==> src/rtl/div_pkg.sv <==
// Shared types and constants for the RV32M divide unit.
package div_pkg;

  localparam int unsigned XLEN = 32;

  // Low two bits of the RV32M funct3 for the divide group.
  typedef enum logic [1:0] {
    DIV  = 2'b00,
    DIVU = 2'b01,
    REM  = 2'b10,
    REMU = 2'b11
  } func3_code_e;

  // Wrapper control states.
  typedef enum logic [1:0] {
    ST_IDLE = 2'b00,
    ST_RUN  = 2'b01,
    ST_FIX  = 2'b10
  } state_e;

endpackage

==> src/rtl/divu_core.sv <==
// Unsigned restoring divider: one quotient bit per clock, W iterations.
module divu_core
  import div_pkg::*;
#(
  parameter int unsigned W = XLEN
) (
  input  logic         clk,
  input  logic         rst,
  input  logic         i_start,
  input  logic [W-1:0] i_dividend,
  input  logic [W-1:0] i_divisor,
  output logic         o_busy,
  output logic         o_done_c,
  output logic [W-1:0] o_quotient,
  output logic [W-1:0] o_remainder
);

  localparam int unsigned CNT_W = $clog2(W + 1);

  logic [W-1:0]     r_quo;
  logic [W-1:0]     r_rem;
  logic [W-1:0]     r_div;
  logic [CNT_W-1:0] r_cnt;
  logic             r_busy;

  logic [W:0]       w_rem_sh;
  logic             w_ge;
  logic [W-1:0]     w_sub;

  // One restoring step: shift in the next dividend bit, subtract if it fits.
  // The shifted remainder is W+1 bits wide; after a successful subtract the
  // result is below the divisor, so the low W bits of the difference suffice.
  always_comb begin
    w_rem_sh = {r_rem, r_quo[W-1]};
    w_ge     = (w_rem_sh >= {1'b0, r_div});
    w_sub    = w_rem_sh[W-1:0] - r_div;
  end

  // Operand load on start, then W iterations while busy.
  always_ff @(posedge clk or posedge rst) begin
    if (rst) begin
      r_quo  <= '0;
      r_rem  <= '0;
      r_div  <= '0;
      r_cnt  <= '0;
      r_busy <= 1'b0;
    end else if (i_start && !r_busy) begin
      r_quo  <= i_dividend;
      r_rem  <= '0;
      r_div  <= i_divisor;
      r_cnt  <= CNT_W'(W);
      r_busy <= 1'b1;
    end else if (r_busy) begin
      r_quo <= {r_quo[W-2:0], w_ge};
      r_rem <= w_ge ? w_sub : w_rem_sh[W-1:0];
      r_cnt <= r_cnt - CNT_W'(1);
      if (r_cnt == CNT_W'(1)) begin
        r_busy <= 1'b0;
      end
    end
  end

  assign o_busy      = r_busy;
  assign o_done_c    = r_busy && (r_cnt == CNT_W'(1));
  assign o_quotient  = r_quo;
  assign o_remainder = r_rem;

endmodule

==> src/rtl/divider_wrapper.sv <==
// RV32M DIV/DIVU/REM/REMU unit: sign handling around an unsigned iterative core.
module divider_wrapper
  import div_pkg::*;
#(
  parameter int unsigned XLEN = div_pkg::XLEN
) (
  input  logic            clk,
  input  logic            clr,
  input  logic            go,
  input  logic [1:0]      func3,
  input  logic [XLEN-1:0] rs1,
  input  logic [XLEN-1:0] rs2,
  output logic            done,
  output logic [XLEN-1:0] rd
);

  state_e          r_state;
  state_e          w_next;

  func3_code_e     w_op;
  logic            w_signed;
  logic            w_is_rem;
  logic            w_neg_a;
  logic            w_neg_b;
  logic [XLEN-1:0] w_mag_a;
  logic [XLEN-1:0] w_mag_b;

  logic            r_is_rem;
  logic            r_neg_q;
  logic            r_neg_r;
  logic            r_done;
  logic [XLEN-1:0] r_rd;

  logic            w_start;
  logic            w_rd_we;
  logic            w_done_next;
  logic [XLEN-1:0] w_result;

  logic            w_core_busy;
  logic            w_core_done_c;
  logic [XLEN-1:0] w_quo;
  logic [XLEN-1:0] w_rem;

  // Operand decode: signed ops divide absolute values, unsigned ops raw values.
  always_comb begin
    w_op     = func3_code_e'(func3);
    w_signed = (w_op == DIV) || (w_op == REM);
    w_is_rem = (w_op == REM) || (w_op == REMU);
    w_neg_a  = w_signed & rs1[XLEN-1];
    w_neg_b  = w_signed & rs2[XLEN-1];
    w_mag_a  = w_neg_a ? (~rs1 + XLEN'(1)) : rs1;
    w_mag_b  = w_neg_b ? (~rs2 + XLEN'(1)) : rs2;
  end

  divu_core #(
    .W (XLEN)
  ) u_core (
    .clk         (clk),
    .rst         (clr),
    .i_start     (w_start),
    .i_dividend  (w_mag_a),
    .i_divisor   (w_mag_b),
    .o_busy      (w_core_busy),
    .o_done_c    (w_core_done_c),
    .o_quotient  (w_quo),
    .o_remainder (w_rem)
  );

  // State register.
  always_ff @(posedge clk or posedge clr) begin
    if (clr) begin
      r_state <= ST_IDLE;
    end else begin
      r_state <= w_next;
    end
  end

  // Next state, core start and final sign correction.
  always_comb begin
    w_next      = r_state;
    w_start     = 1'b0;
    w_rd_we     = 1'b0;
    w_done_next = 1'b0;
    w_result    = '0;
    case (r_state)
      ST_IDLE: begin
        if (go) begin
          w_start = 1'b1;
          w_next  = ST_RUN;
        end
      end
      ST_RUN: begin
        if (w_core_done_c) begin
          w_next = ST_FIX;
        end else if (!w_core_busy) begin
          w_next = ST_IDLE;
        end
      end
      ST_FIX: begin
        w_rd_we     = 1'b1;
        w_done_next = 1'b1;
        if (r_is_rem) begin
          w_result = r_neg_r ? (~w_rem + XLEN'(1)) : w_rem;
        end else begin
          w_result = r_neg_q ? (~w_quo + XLEN'(1)) : w_quo;
        end
        w_next = ST_IDLE;
      end
      default: begin
        w_next = ST_IDLE;
      end
    endcase
  end

  // Capture operation kind and sign fixes at start. A zero divisor never
  // negates the quotient, so DIV by zero stays all-ones like DIVU.
  always_ff @(posedge clk or posedge clr) begin
    if (clr) begin
      r_is_rem <= 1'b0;
      r_neg_q  <= 1'b0;
      r_neg_r  <= 1'b0;
    end else if (w_start) begin
      r_is_rem <= w_is_rem;
      r_neg_q  <= w_signed & (w_neg_a ^ w_neg_b) & (rs2 != '0);
      r_neg_r  <= w_neg_a;
    end
  end

  // Result and one-cycle done pulse.
  always_ff @(posedge clk or posedge clr) begin
    if (clr) begin
      r_done <= 1'b0;
      r_rd   <= '0;
    end else begin
      r_done <= w_done_next;
      if (w_rd_we) begin
        r_rd <= w_result;
      end
    end
  end

  assign done = r_done;
  assign rd   = r_rd;

endmodule

==> config.mk <==
export PLATFORM = asap7
export DESIGN_NAME = divider_wrapper
export DESIGN_NICKNAME = d
export VERILOG_FILES = /design/src/rtl/div_pkg.sv /design/src/rtl/divu_core.sv /design/src/rtl/divider_wrapper.sv
export SDC_FILE = /design/constraint.sdc
export NUM_CORES = 1
export LEC_CHECK = 0
export ABC_CLOCK_PERIOD_IN_PS = 640
export BUFFER_PORTS_ARGS = -buffer_cell BUFx2_ASAP7_75t_R
export CAP_MARGIN = 30
export CORE_UTILIZATION = 50
export CORNER = TC
export CTS_CLUSTER_SIZE = 14
export DETAILED_ROUTE_END_ITERATION = 16
export GPL_ROUTABILITY_DRIVEN = 0
export GPL_TIMING_DRIVEN = 0
export PLACE_DENSITY = 0.79
export SLEW_MARGIN = 20
export SYNTH_ARGS = -nofsm -noshare
export SYNTH_HDL_FRONTEND = slang
export SYNTH_SLANG_ARGS = --single-unit
==> constraint.sdc <==
# times in ps, capacitances in fF
create_clock -name clk -period 640 [get_ports clk]
set_clock_uncertainty 15 [all_clocks]
set_input_delay 128 -clock clk [delete_from_list [all_inputs] [get_ports clk]]
set_output_delay 128 -clock clk [all_outputs]
set_load 10 [all_outputs]
==> flow_metrics.tcl, run 1 <==
set metrics [dict create \
    result_of_the_run "finished clean" \
    synthSimpleGateAreaFrac_pct 20.7 \
    antennaDiodeCount 0 \
    yosys_warnings 1 \
    hold_viol_final 0 \
    num-nets-final 1713 \
    final_max_slew_viol_count 0 \
    powerDensity_nw_per_um2 14000 \
    design.core.area_um2 352 \
    clock-root-buffer "BUFx4_ASAP7_75t_R" \
    clk-insertion-delay-late_ps 90 \
    yosysTopAreaCell "DFFASRHQNx1_ASAP7_75t_R" \
    cts.htree.levels 4 \
    area.growth.synth_to_final_pct 14.0 \
    post_synth_instance_area_um2 180 \
    layout_commonest_cell "BUFx2_ASAP7_75t_R" \
    route.detailed.wl_per_inst_um 2.60 \
    drive_above_1_share_pct 39.1 \
    initial_core_utilization_pct 51.0 \
    via_count 14700 \
    groute.usage.overall_pct 12.8 \
    cts_resized 0 \
    share_of_the_synthesized_area_in_the_top_cell_type_pct 29.7 \
    synth_sequential_area_ratio_pct 29.7 \
    synthesis.area_per_instance_um2 0.130 \
    clock_path_buffers 2 \
    drt_iter0_drc 395 \
    synth_fa_ha_area_share_pct 1.14 \
    synth-xor-area-share_pct 14.7 \
    combinational_family_with_the_most_area_after_synthesis "compound AO/OA/AOI/OAI gates" \
    grt-ovfl-total 0 \
    route.antenna.remaining_nets 0 \
    crit_path_top_delay_cell "DFFASRHQNx1_ASAP7_75t_R" \
    grt_max_degree 42 \
    worst_pin_slew_ps 97.3 \
    die_area_um2 439 \
    report.final.setup_viol 0 \
    synth.ff_latch_count 141 \
    synth-main-ff-cell "DFFASRHQNx1_ASAP7_75t_R" \
    clk_transition_reported_paths_ps 18 \
    period_needed_ps 544 \
    crit_required_ps 693 \
    finalInstanceArea_um2 205 \
    layout.cells.most_common_list "BUFx2_ASAP7_75t_R, AO21x1_ASAP7_75t_R, DFFASRHQNx1_ASAP7_75t_R, TIEHIx1_ASAP7_75t_R, XNOR2x2_ASAP7_75t_R" \
    startpoint_types "flop" \
    io_buffer_count 101 \
    number_of_i_o_pins 102 \
    synth_compound_area_share_pct 27.0 \
    hp-class "in -> async" \
    hpwlAfterDp_mm 3.70 \
    leakage_nw 146 \
    critPathMaxStageDelay_ps 81 \
    timing.critical_path.fanout_max 10 \
    dr.pass1.iters 4 \
    hold_buffers 0 \
    final_min_period_over_clock_period_pct 85.0 \
    numClockSinks 141 \
    slew_headroom_pct 69.6 \
    rsz0062_at_grt "no" \
    synth_cells 1380 \
    clock_buffers_created_by_tritoncts 17 \
    routed_wirelength_mm 4.67 \
    async_reset_ff_share_pct 100 \
    number_of_distinct_library_cells_after_synthesis 37 \
    final_routed_drc_violation_total 0 \
    maxCapViolations 0 \
    grt_first_pass_wirelength_mm 7.02 \
    placedInstanceArea_um2 198 \
    crit_arrival_ps 597 \
    timing.fmax_mhz 1840 \
    core.rowCount 69 \
    timing.critical_path.cells "INVx1, OR3x1, OA221x2, OR3x1, AND3x1, OA21x2, BUFx2, OR2x2, BUFx2, NAND3x1, AND4x1" \
    finalHoldWorstSlack_ps 38.9 \
    setup.worst_path.end_class "flop" \
    routed_vias_inst 8.20 \
    first_global_vias 13000 \
    die_width_um 21.0 \
    ir_drop_uv 4910 \
    cts_tree "done" \
    die_height_um 21.0 \
    postCtsSetupBuffers 0 \
    ys_top_cells_by_area "DFFASRHQNx1_ASAP7_75t_R, XNOR2x2_ASAP7_75t_R, AO21x1_ASAP7_75t_R" \
    critical_path_class "reg -> reg" \
]
[flip-flops by register name, indices dropped and copies added (netlist names), 2 cells and up]
signal / count
u_core.r_div: 32
u_core.o_remainder: 32
rd: 32
u_core.o_quotient: 32
u_core.r_cnt: 6
r_state: 2
[final timing paths]
path | start | endpoint | slack (ps) | depth (start not counted)
hold reg to reg | rd[9] | rd[9] | 42 | 1
min in group clk | rd[9] | rd[9] | 42 | 1
setup reg to reg | u_core.o_quotient[31] | u_core.o_remainder[31] | 96 | 11
setup / recovery | u_core.o_quotient[31] | u_core.o_remainder[31] | 96 | 11
hold / removal | clr | u_core.o_remainder[4] | 39 | 2
max in group asynchronous | clr | u_core.o_quotient[20] | 443 | 4
[routing by layer]
layer | routed length [um] | track usage [%] | part of all wire (%)
M7 | 0 | 0 | 0
M6 | 4 | 0 | 0.086
M5 | 122 | 2.57 | 2.6
M4 | 633 | 3.13 | 14
M3 | 2310 | 26.2 | 49
M2 | 1600 | 30.4 | 34
[stage by stage]
step | power [mW] | setup TNS (ps) | std cells | worst slack (ps) | util (%)
after floorplan | 2.32 | 0 | 1520 | 103 | -
after global placement | 2.56 | -708 | 1759 | -11.6 | 56.0
after detailed placement | 2.59 | 0 | 1762 | 36.9 | 56.4
after CTS | 2.85 | 0 | 1794 | 107 | 58.2
after global routing | 2.95 | 0 | 1794 | 88.5 | 58.2
final | 2.87 | 0 | 1794 | 96.0 | 58.2
[cell usage after synthesis (31+ instances only)]
master	count
OAI21x1_ASAP7_75t_R	31
NOR2x1_ASAP7_75t_R	31
DFFASRHQNx1_ASAP7_75t_R	141
NAND2x1_ASAP7_75t_R	59
OR3x1_ASAP7_75t_R	66
AOI21x1_ASAP7_75t_R	33
AND3x1_ASAP7_75t_R	68
OA21x2_ASAP7_75t_R	77
INVx1_ASAP7_75t_R	129
XNOR2x2_ASAP7_75t_R	131
AO21x1_ASAP7_75t_R	150
AND2x2_ASAP7_75t_R	81
XOR2x2_ASAP7_75t_R	34
OA211x2_ASAP7_75t_R	48
BUFx2_ASAP7_75t_R	87
[report_power, final]
part | total (mW) | internal [mW] | switching, mW
combinational | 2.01 | 1.01 | 1.00
clock | 0.260 | 0.126 | 0.133
sequential | 0.603 | 0.457 | 0.146
[critical path: cells and delay by family (launching register included)]
kind                   cells  cell delay, ps
and+or+nand+nor            6             223
AOI/OAI and AO/OA          2              80
DFF                        1              81
buffers and inverters      3             112
[area by class of cell]
class,instances,area (um^2)
fill,1878,147
sequential,141,53.5
buffer,87,6.34
inverter,129,5.69
clock buffer,17,3.37
tap,138,4.02
timing repair buffer,104,8.56
multi-input combinational,1022,114
tie,141,6.17
clock inverter,15,3.00
[cells by family after synthesis]
group,count (synthesis)
buf+inv,216
other cells,1
compound gates,439
xor+xnor,165
fa+ha+maj,15
simple gates,403
flops,141
Power figures use the tool's default switching activity.
==> run 2: changes to the inputs <==
Settings changed: ABC_CLOCK_PERIOD_IN_PS 640 to 460, PLACE_DENSITY 0.79 to 0.82.
Clock period 640 ps to 460 ps, I/O delays scaled along.
==> flow_metrics.tcl, run 2 (synthesized netlist as in run 1, its figures left out) <==
set metrics [dict create \
    hpwlAfterDp_mm 3.69 \
    slew_headroom_pct 64.7 \
    crit_path_top_delay_cell "DFFASRHQNx1_ASAP7_75t_R" \
    crit_arrival_ps 510 \
    core.rowCount 69 \
    maxCapViolations 0 \
    finalHoldWorstSlack_ps 16.4 \
    worst_pin_slew_ps 113 \
    first_global_vias 13100 \
    die_width_um 21.0 \
    most_used_cell_along_the_critical_path "BUFx6f_ASAP7_75t_R" \
    groute.usage.overall_pct 12.9 \
    r2r_start "u_core.o_remainder[5]" \
    via_count 14800 \
    layout_commonest_cell "BUFx2_ASAP7_75t_R" \
    placedInstanceArea_um2 198 \
    cp_num_buf_inv 3 \
    final_routed_drc_violation_total 0 \
    numClockSinks 141 \
    route.detailed.wl_per_inst_um 2.61 \
    result_of_the_run "finished clean" \
    clock-root-buffer "BUFx4_ASAP7_75t_R" \
    die_area_um2 439 \
    worst_path_dominant_cell_family "simple AND/OR/NAND/NOR gates" \
    design.core.area_um2 352 \
    final_min_period_over_clock_period_pct 99.7 \
    drive_above_1_share_pct 40.4 \
    clk_transition_reported_paths_ps 18 \
    timing.critical_path.fanout_max 10 \
    startpoint "u_core.o_remainder[5]" \
    critPathMaxStageDelay_ps 59 \
    cts_tree "done" \
    hold_viol_final 0 \
    timing.critical_path.cells "BUFx6f, XNOR2x2, AND2x2, OR5x1, AND2x4, AND3x4, OA21x2, BUFx6f, OR2x6, BUFx12f, NAND3x1, AND4x1" \
    drt_iter0_drc 350 \
    clk-insertion-delay-late_ps 89 \
    min_from "rs2[23]" \
    number_of_i_o_pins 102 \
    powerDensity_nw_per_um2 19800 \
    clock_buffers_created_by_tritoncts 17 \
    final_max_slew_viol_count 0 \
    initial_core_utilization_pct 51.0 \
    placedCellCount 1761 \
    ir_drop_uv 6390 \
    timing.fmax_mhz 2180 \
    area.growth.synth_to_final_pct 15.3 \
    leakage_nw 151 \
    die_height_um 21.0 \
    startpoint_types "flop" \
    routed_wirelength_mm 4.74 \
    clock_path_buffers 2 \
    hp-class "in -> reg" \
    fin_util_pct 58.8 \
    cts.htree.levels 4 \
    crit_required_ps 511 \
    report.final.setup_viol 0 \
    io_buffer_count 101 \
    num-nets-final 1736 \
    fin_cells 1817 \
    routed_vias_inst 8.13 \
    period_needed_ps 459 \
    antennaDiodeCount 0 \
    route.antenna.remaining_nets 0 \
    finalInstanceArea_um2 207 \
    grt-ovfl-total 0 \
    setup.worst_path.end_class "flop" \
    grt_first_pass_wirelength_mm 7.10 \
    power_mw 4.10 \
    layout.cells.most_common_list "BUFx2_ASAP7_75t_R, AO21x1_ASAP7_75t_R, DFFASRHQNx1_ASAP7_75t_R, TIEHIx1_ASAP7_75t_R, XNOR2x2_ASAP7_75t_R" \
    dr.pass1.iters 4 \
    critical_path_class "reg -> reg" \
    grt_max_degree 58 \
]
[run 2: final timing paths]
path / endpoint / slack (ps) / cells after the start
max: u_core.o_remainder[31] / 1 / 12
min: u_core.r_div[23] / 16 / 3
max reg2reg: u_core.o_remainder[31] / 1 / 12
min reg2reg: rd[4] / 43 / 1
max in group asynchronous: u_core.o_quotient[24] / 308 / 4
min in group asynchronous: u_core.r_div[2] / 18 / 3
[run 2: per-layer routing]
layer	GRT usage, %	routed length (um)	vias up	share of wire [%]
M3	27.3	2390	1271	50
M1	-	-	5284	-
M4	3.57	702	108	15
M7	0	0	-	0
M6	0	7	0	0.15
M5	2.41	103	10	2.2
M2	29.4	1540	8106	32
[run 2: cell type report]
type                       instances  area, um^2
tie                              141        6.17
sequential                       141        53.5
multi-input combinational       1022         115
tap                              138        4.02
clock buffer                      22        4.20
buffer                            87        7.07
inverter                         129        5.73
fill                            1840         145
timing repair buffer             127        10.4
clock inverter                    10        1.15
[run 2: what timing repair did]
| action | CTS | global route |
|---|---|---|
| endpoints found under the setup margin | 28 | 18 |
| setup buffers | 17 | 6 |
| gates resized for setup | 21 | 8 |
| hold buffers | 0 | 1 |
| pin swaps | 4 | 3 |
| hold endpoints to repair | 0 | 2 |
[run 2: power breakdown]
group          internal, mW  leakage (nW)  switching, mW
clock                 0.198          7.33          0.161
sequential            0.636          24.5          0.193
combinational          1.48           119           1.44
total                  2.31           151           1.79
[run 2: worst min-delay path: cells and delay by family]
family                 cells  cell delay, ps
buffers and inverters      1              19
AOI/OAI and AO/OA          2              24
[run 2: through the flow]
step | worst slack, ps | setup TNS, ps
after detailed placement | -94.8 | -1433
final | 1.20 | 0
after floorplan | -15.7 | -21.1
after global routing | -3.68 | -10.3
after CTS | 0.676 | 0
after global placement | -88.5 | -1276
==> run 3: changes to the inputs <==
Settings changed: BUFFER_PORTS_ARGS -buffer_cell BUFx2_ASAP7_75t_R to -buffer_cell BUFx4_ASAP7_75t_R.
==> flow_metrics.tcl, run 3 (synthesized netlist as in run 1, its figures left out) <==
set metrics [dict create \
    result_of_the_run "finished clean" \
    routed_vias_inst 8.15 \
    dr.pass1.iters 4 \
    critPathMaxStageDelay_ps 85 \
    powerDensity_nw_per_um2 19600 \
    leakage_nw 157 \
    first_global_vias 13200 \
    num-nets-final 1735 \
    critical_path.reg2reg.endpoint "u_core.o_remainder[31]" \
    grt_max_degree 59 \
    drt_iter0_drc 340 \
    design.core.area_um2 352 \
    initial_core_utilization_pct 51.0 \
    critical_path_class "reg -> reg" \
    grt-ovfl-total 0 \
    timing.reg2reg.worst_path_depth 11 \
    layout_commonest_cell "AO21x1_ASAP7_75t_R" \
    timing.critical_path.fanout_max 10 \
    groute.usage.overall_pct 13.0 \
    ir_drop_uv 6060 \
    hp-class "in -> async" \
    finalInstanceArea_um2 211 \
    maxCapViolations 0 \
    cts.htree.levels 4 \
    core.rowCount 69 \
    startpoint_types "flop" \
    die_area_um2 439 \
    clk-insertion-delay-late_ps 89 \
    wl_m2_mm 1.57 \
    crit_required_ps 511 \
    crit_arrival_ps 510 \
    rsz0062_at_grt "yes" \
    io_buffer_count 101 \
    setup.reg_to_reg.worst_slack_ps 2 \
    r2r_start "u_core.o_remainder[5]" \
    timing.critical_path.cells "INVx2, OA211x2, OR5x1, AND2x4, AND3x4, OA21x2, BUFx6f, OR2x6, BUFx12f, NAND3x1, AND4x1" \
    slew_headroom_pct 61.4 \
    report.final.setup_viol 0 \
    numClockSinks 141 \
    hpwlAfterDp_mm 3.71 \
    clock-root-buffer "BUFx4_ASAP7_75t_R" \
    die_width_um 21.0 \
    via_count 14800 \
    hold_buffers 0 \
    route.detailed.wl_per_inst_um 2.61 \
    period_needed_ps 458 \
    final_max_slew_viol_count 0 \
    route.antenna.remaining_nets 0 \
    grt_first_pass_wirelength_mm 7.11 \
    routed_wirelength_mm 4.74 \
    antennaDiodeCount 0 \
    crit_path_top_delay_cell "DFFASRHQNx1_ASAP7_75t_R" \
    placedInstanceArea_um2 201 \
    final_routed_drc_violation_total 0 \
    worst_pin_slew_ps 124 \
    clk_transition_reported_paths_ps 18 \
    layout.cells.most_common_list "AO21x1_ASAP7_75t_R, DFFASRHQNx1_ASAP7_75t_R, TIEHIx1_ASAP7_75t_R, XNOR2x2_ASAP7_75t_R, INVx1_ASAP7_75t_R" \
    final_min_period_over_clock_period_pct 99.6 \
    number_of_i_o_pins 102 \
    hold_viol_final 0 \
    drive_above_1_share_pct 40.4 \
    die_height_um 21.0 \
    clock_buffers_created_by_tritoncts 17 \
    timing.fmax_mhz 2180 \
    finalHoldWorstSlack_ps 5.79 \
    dr_wl_m4_um 665 \
    cts_tree "done" \
    clock_path_buffers 2 \
    area.growth.synth_to_final_pct 17.4 \
    setup.worst_path.end_class "flop" \
    wl_m3_mm 2.40 \
]
[run 3: changes by cell type in the layout (fill, tap and decap cells not counted), sizes merged]
cell / previous run / this run
INV: 138 / 137
CKINVDC: 1 / 5
BUF: 236 / 232
[run 3: metrics by stage]
step                      setup slack [ps]  cells  util [%]  TNS, ps  power (mW)
after floorplan                      -15.7   1520         -    -21.1        3.23
after detailed placement             -92.1   1761      57.2    -1540        3.63
after global routing                 -3.41   1816      59.9    -4.35        4.24
final                                 1.65   1816      59.9        0        4.14
after CTS                             3.44   1807      59.6        0        4.06
after global placement               -91.9   1759      56.9    -1380        3.60
[run 3: worst max path at each step]
stage | startpoint | to | slack, ps | depth (start not counted)
floorplan | rs2[0] | r_neg_q | -16 | 9
global placement | rs2[0] | r_neg_q | -92 | 10
detailed placement | rs2[0] | r_neg_q | -92 | 10
finish | u_core.o_remainder[5] | u_core.o_remainder[31] | 2 | 11
CTS | u_core.o_remainder[3] | u_core.o_remainder[31] | 3 | 12
global route | u_core.o_remainder[5] | u_core.o_remainder[31] | -3 | 11
[run 3: metal layers]
metal / vias up / GRT usage [%] / share of wire [%]
M1: 5282 / - / -
M2: 8151 / 30.2 / 33
M3: 1236 / 27.4 / 51
M4: 122 / 2.99 / 14
M5: 2 / 2.30 / 2.3
M6: 0 / 0 / 0.021
M7: - / 0 / 0
[run 3: what timing repair did]
item                       4_1_cts  5_1_grt
pin swaps                        5        5
resized for setup               23       11
cloned                           0        1
setup buffers                   14        8
setup endpoints to repair       28       15
[run 3: cell type report]
class	count	area, um^2
fill	1822	141
multi-input combinational	1022	115
sequential	141	53.5
timing repair buffer	126	13.3
buffer	87	7.16
tie	141	6.17
inverter	129	5.74
tap	138	4.02
clock buffer	19	3.75
clock inverter	13	2.49
[run 3: report_power, final]
group / internal, mW / switching (mW) / leakage [nW]
sequential: 0.636 / 0.199 / 24.5
combinational: 1.51 / 1.43 / 125
clock: 0.188 / 0.178 / 7.47
[run 3: worst max-delay path: cells and delay by family, from the launching register on]
kind | cells | cell delay [ps]
flip-flops | 1 | 85
buffers and inverters | 3 | 66
AND/OR/NAND/NOR | 6 | 191
AO/OA/AOI/OAI | 2 | 70
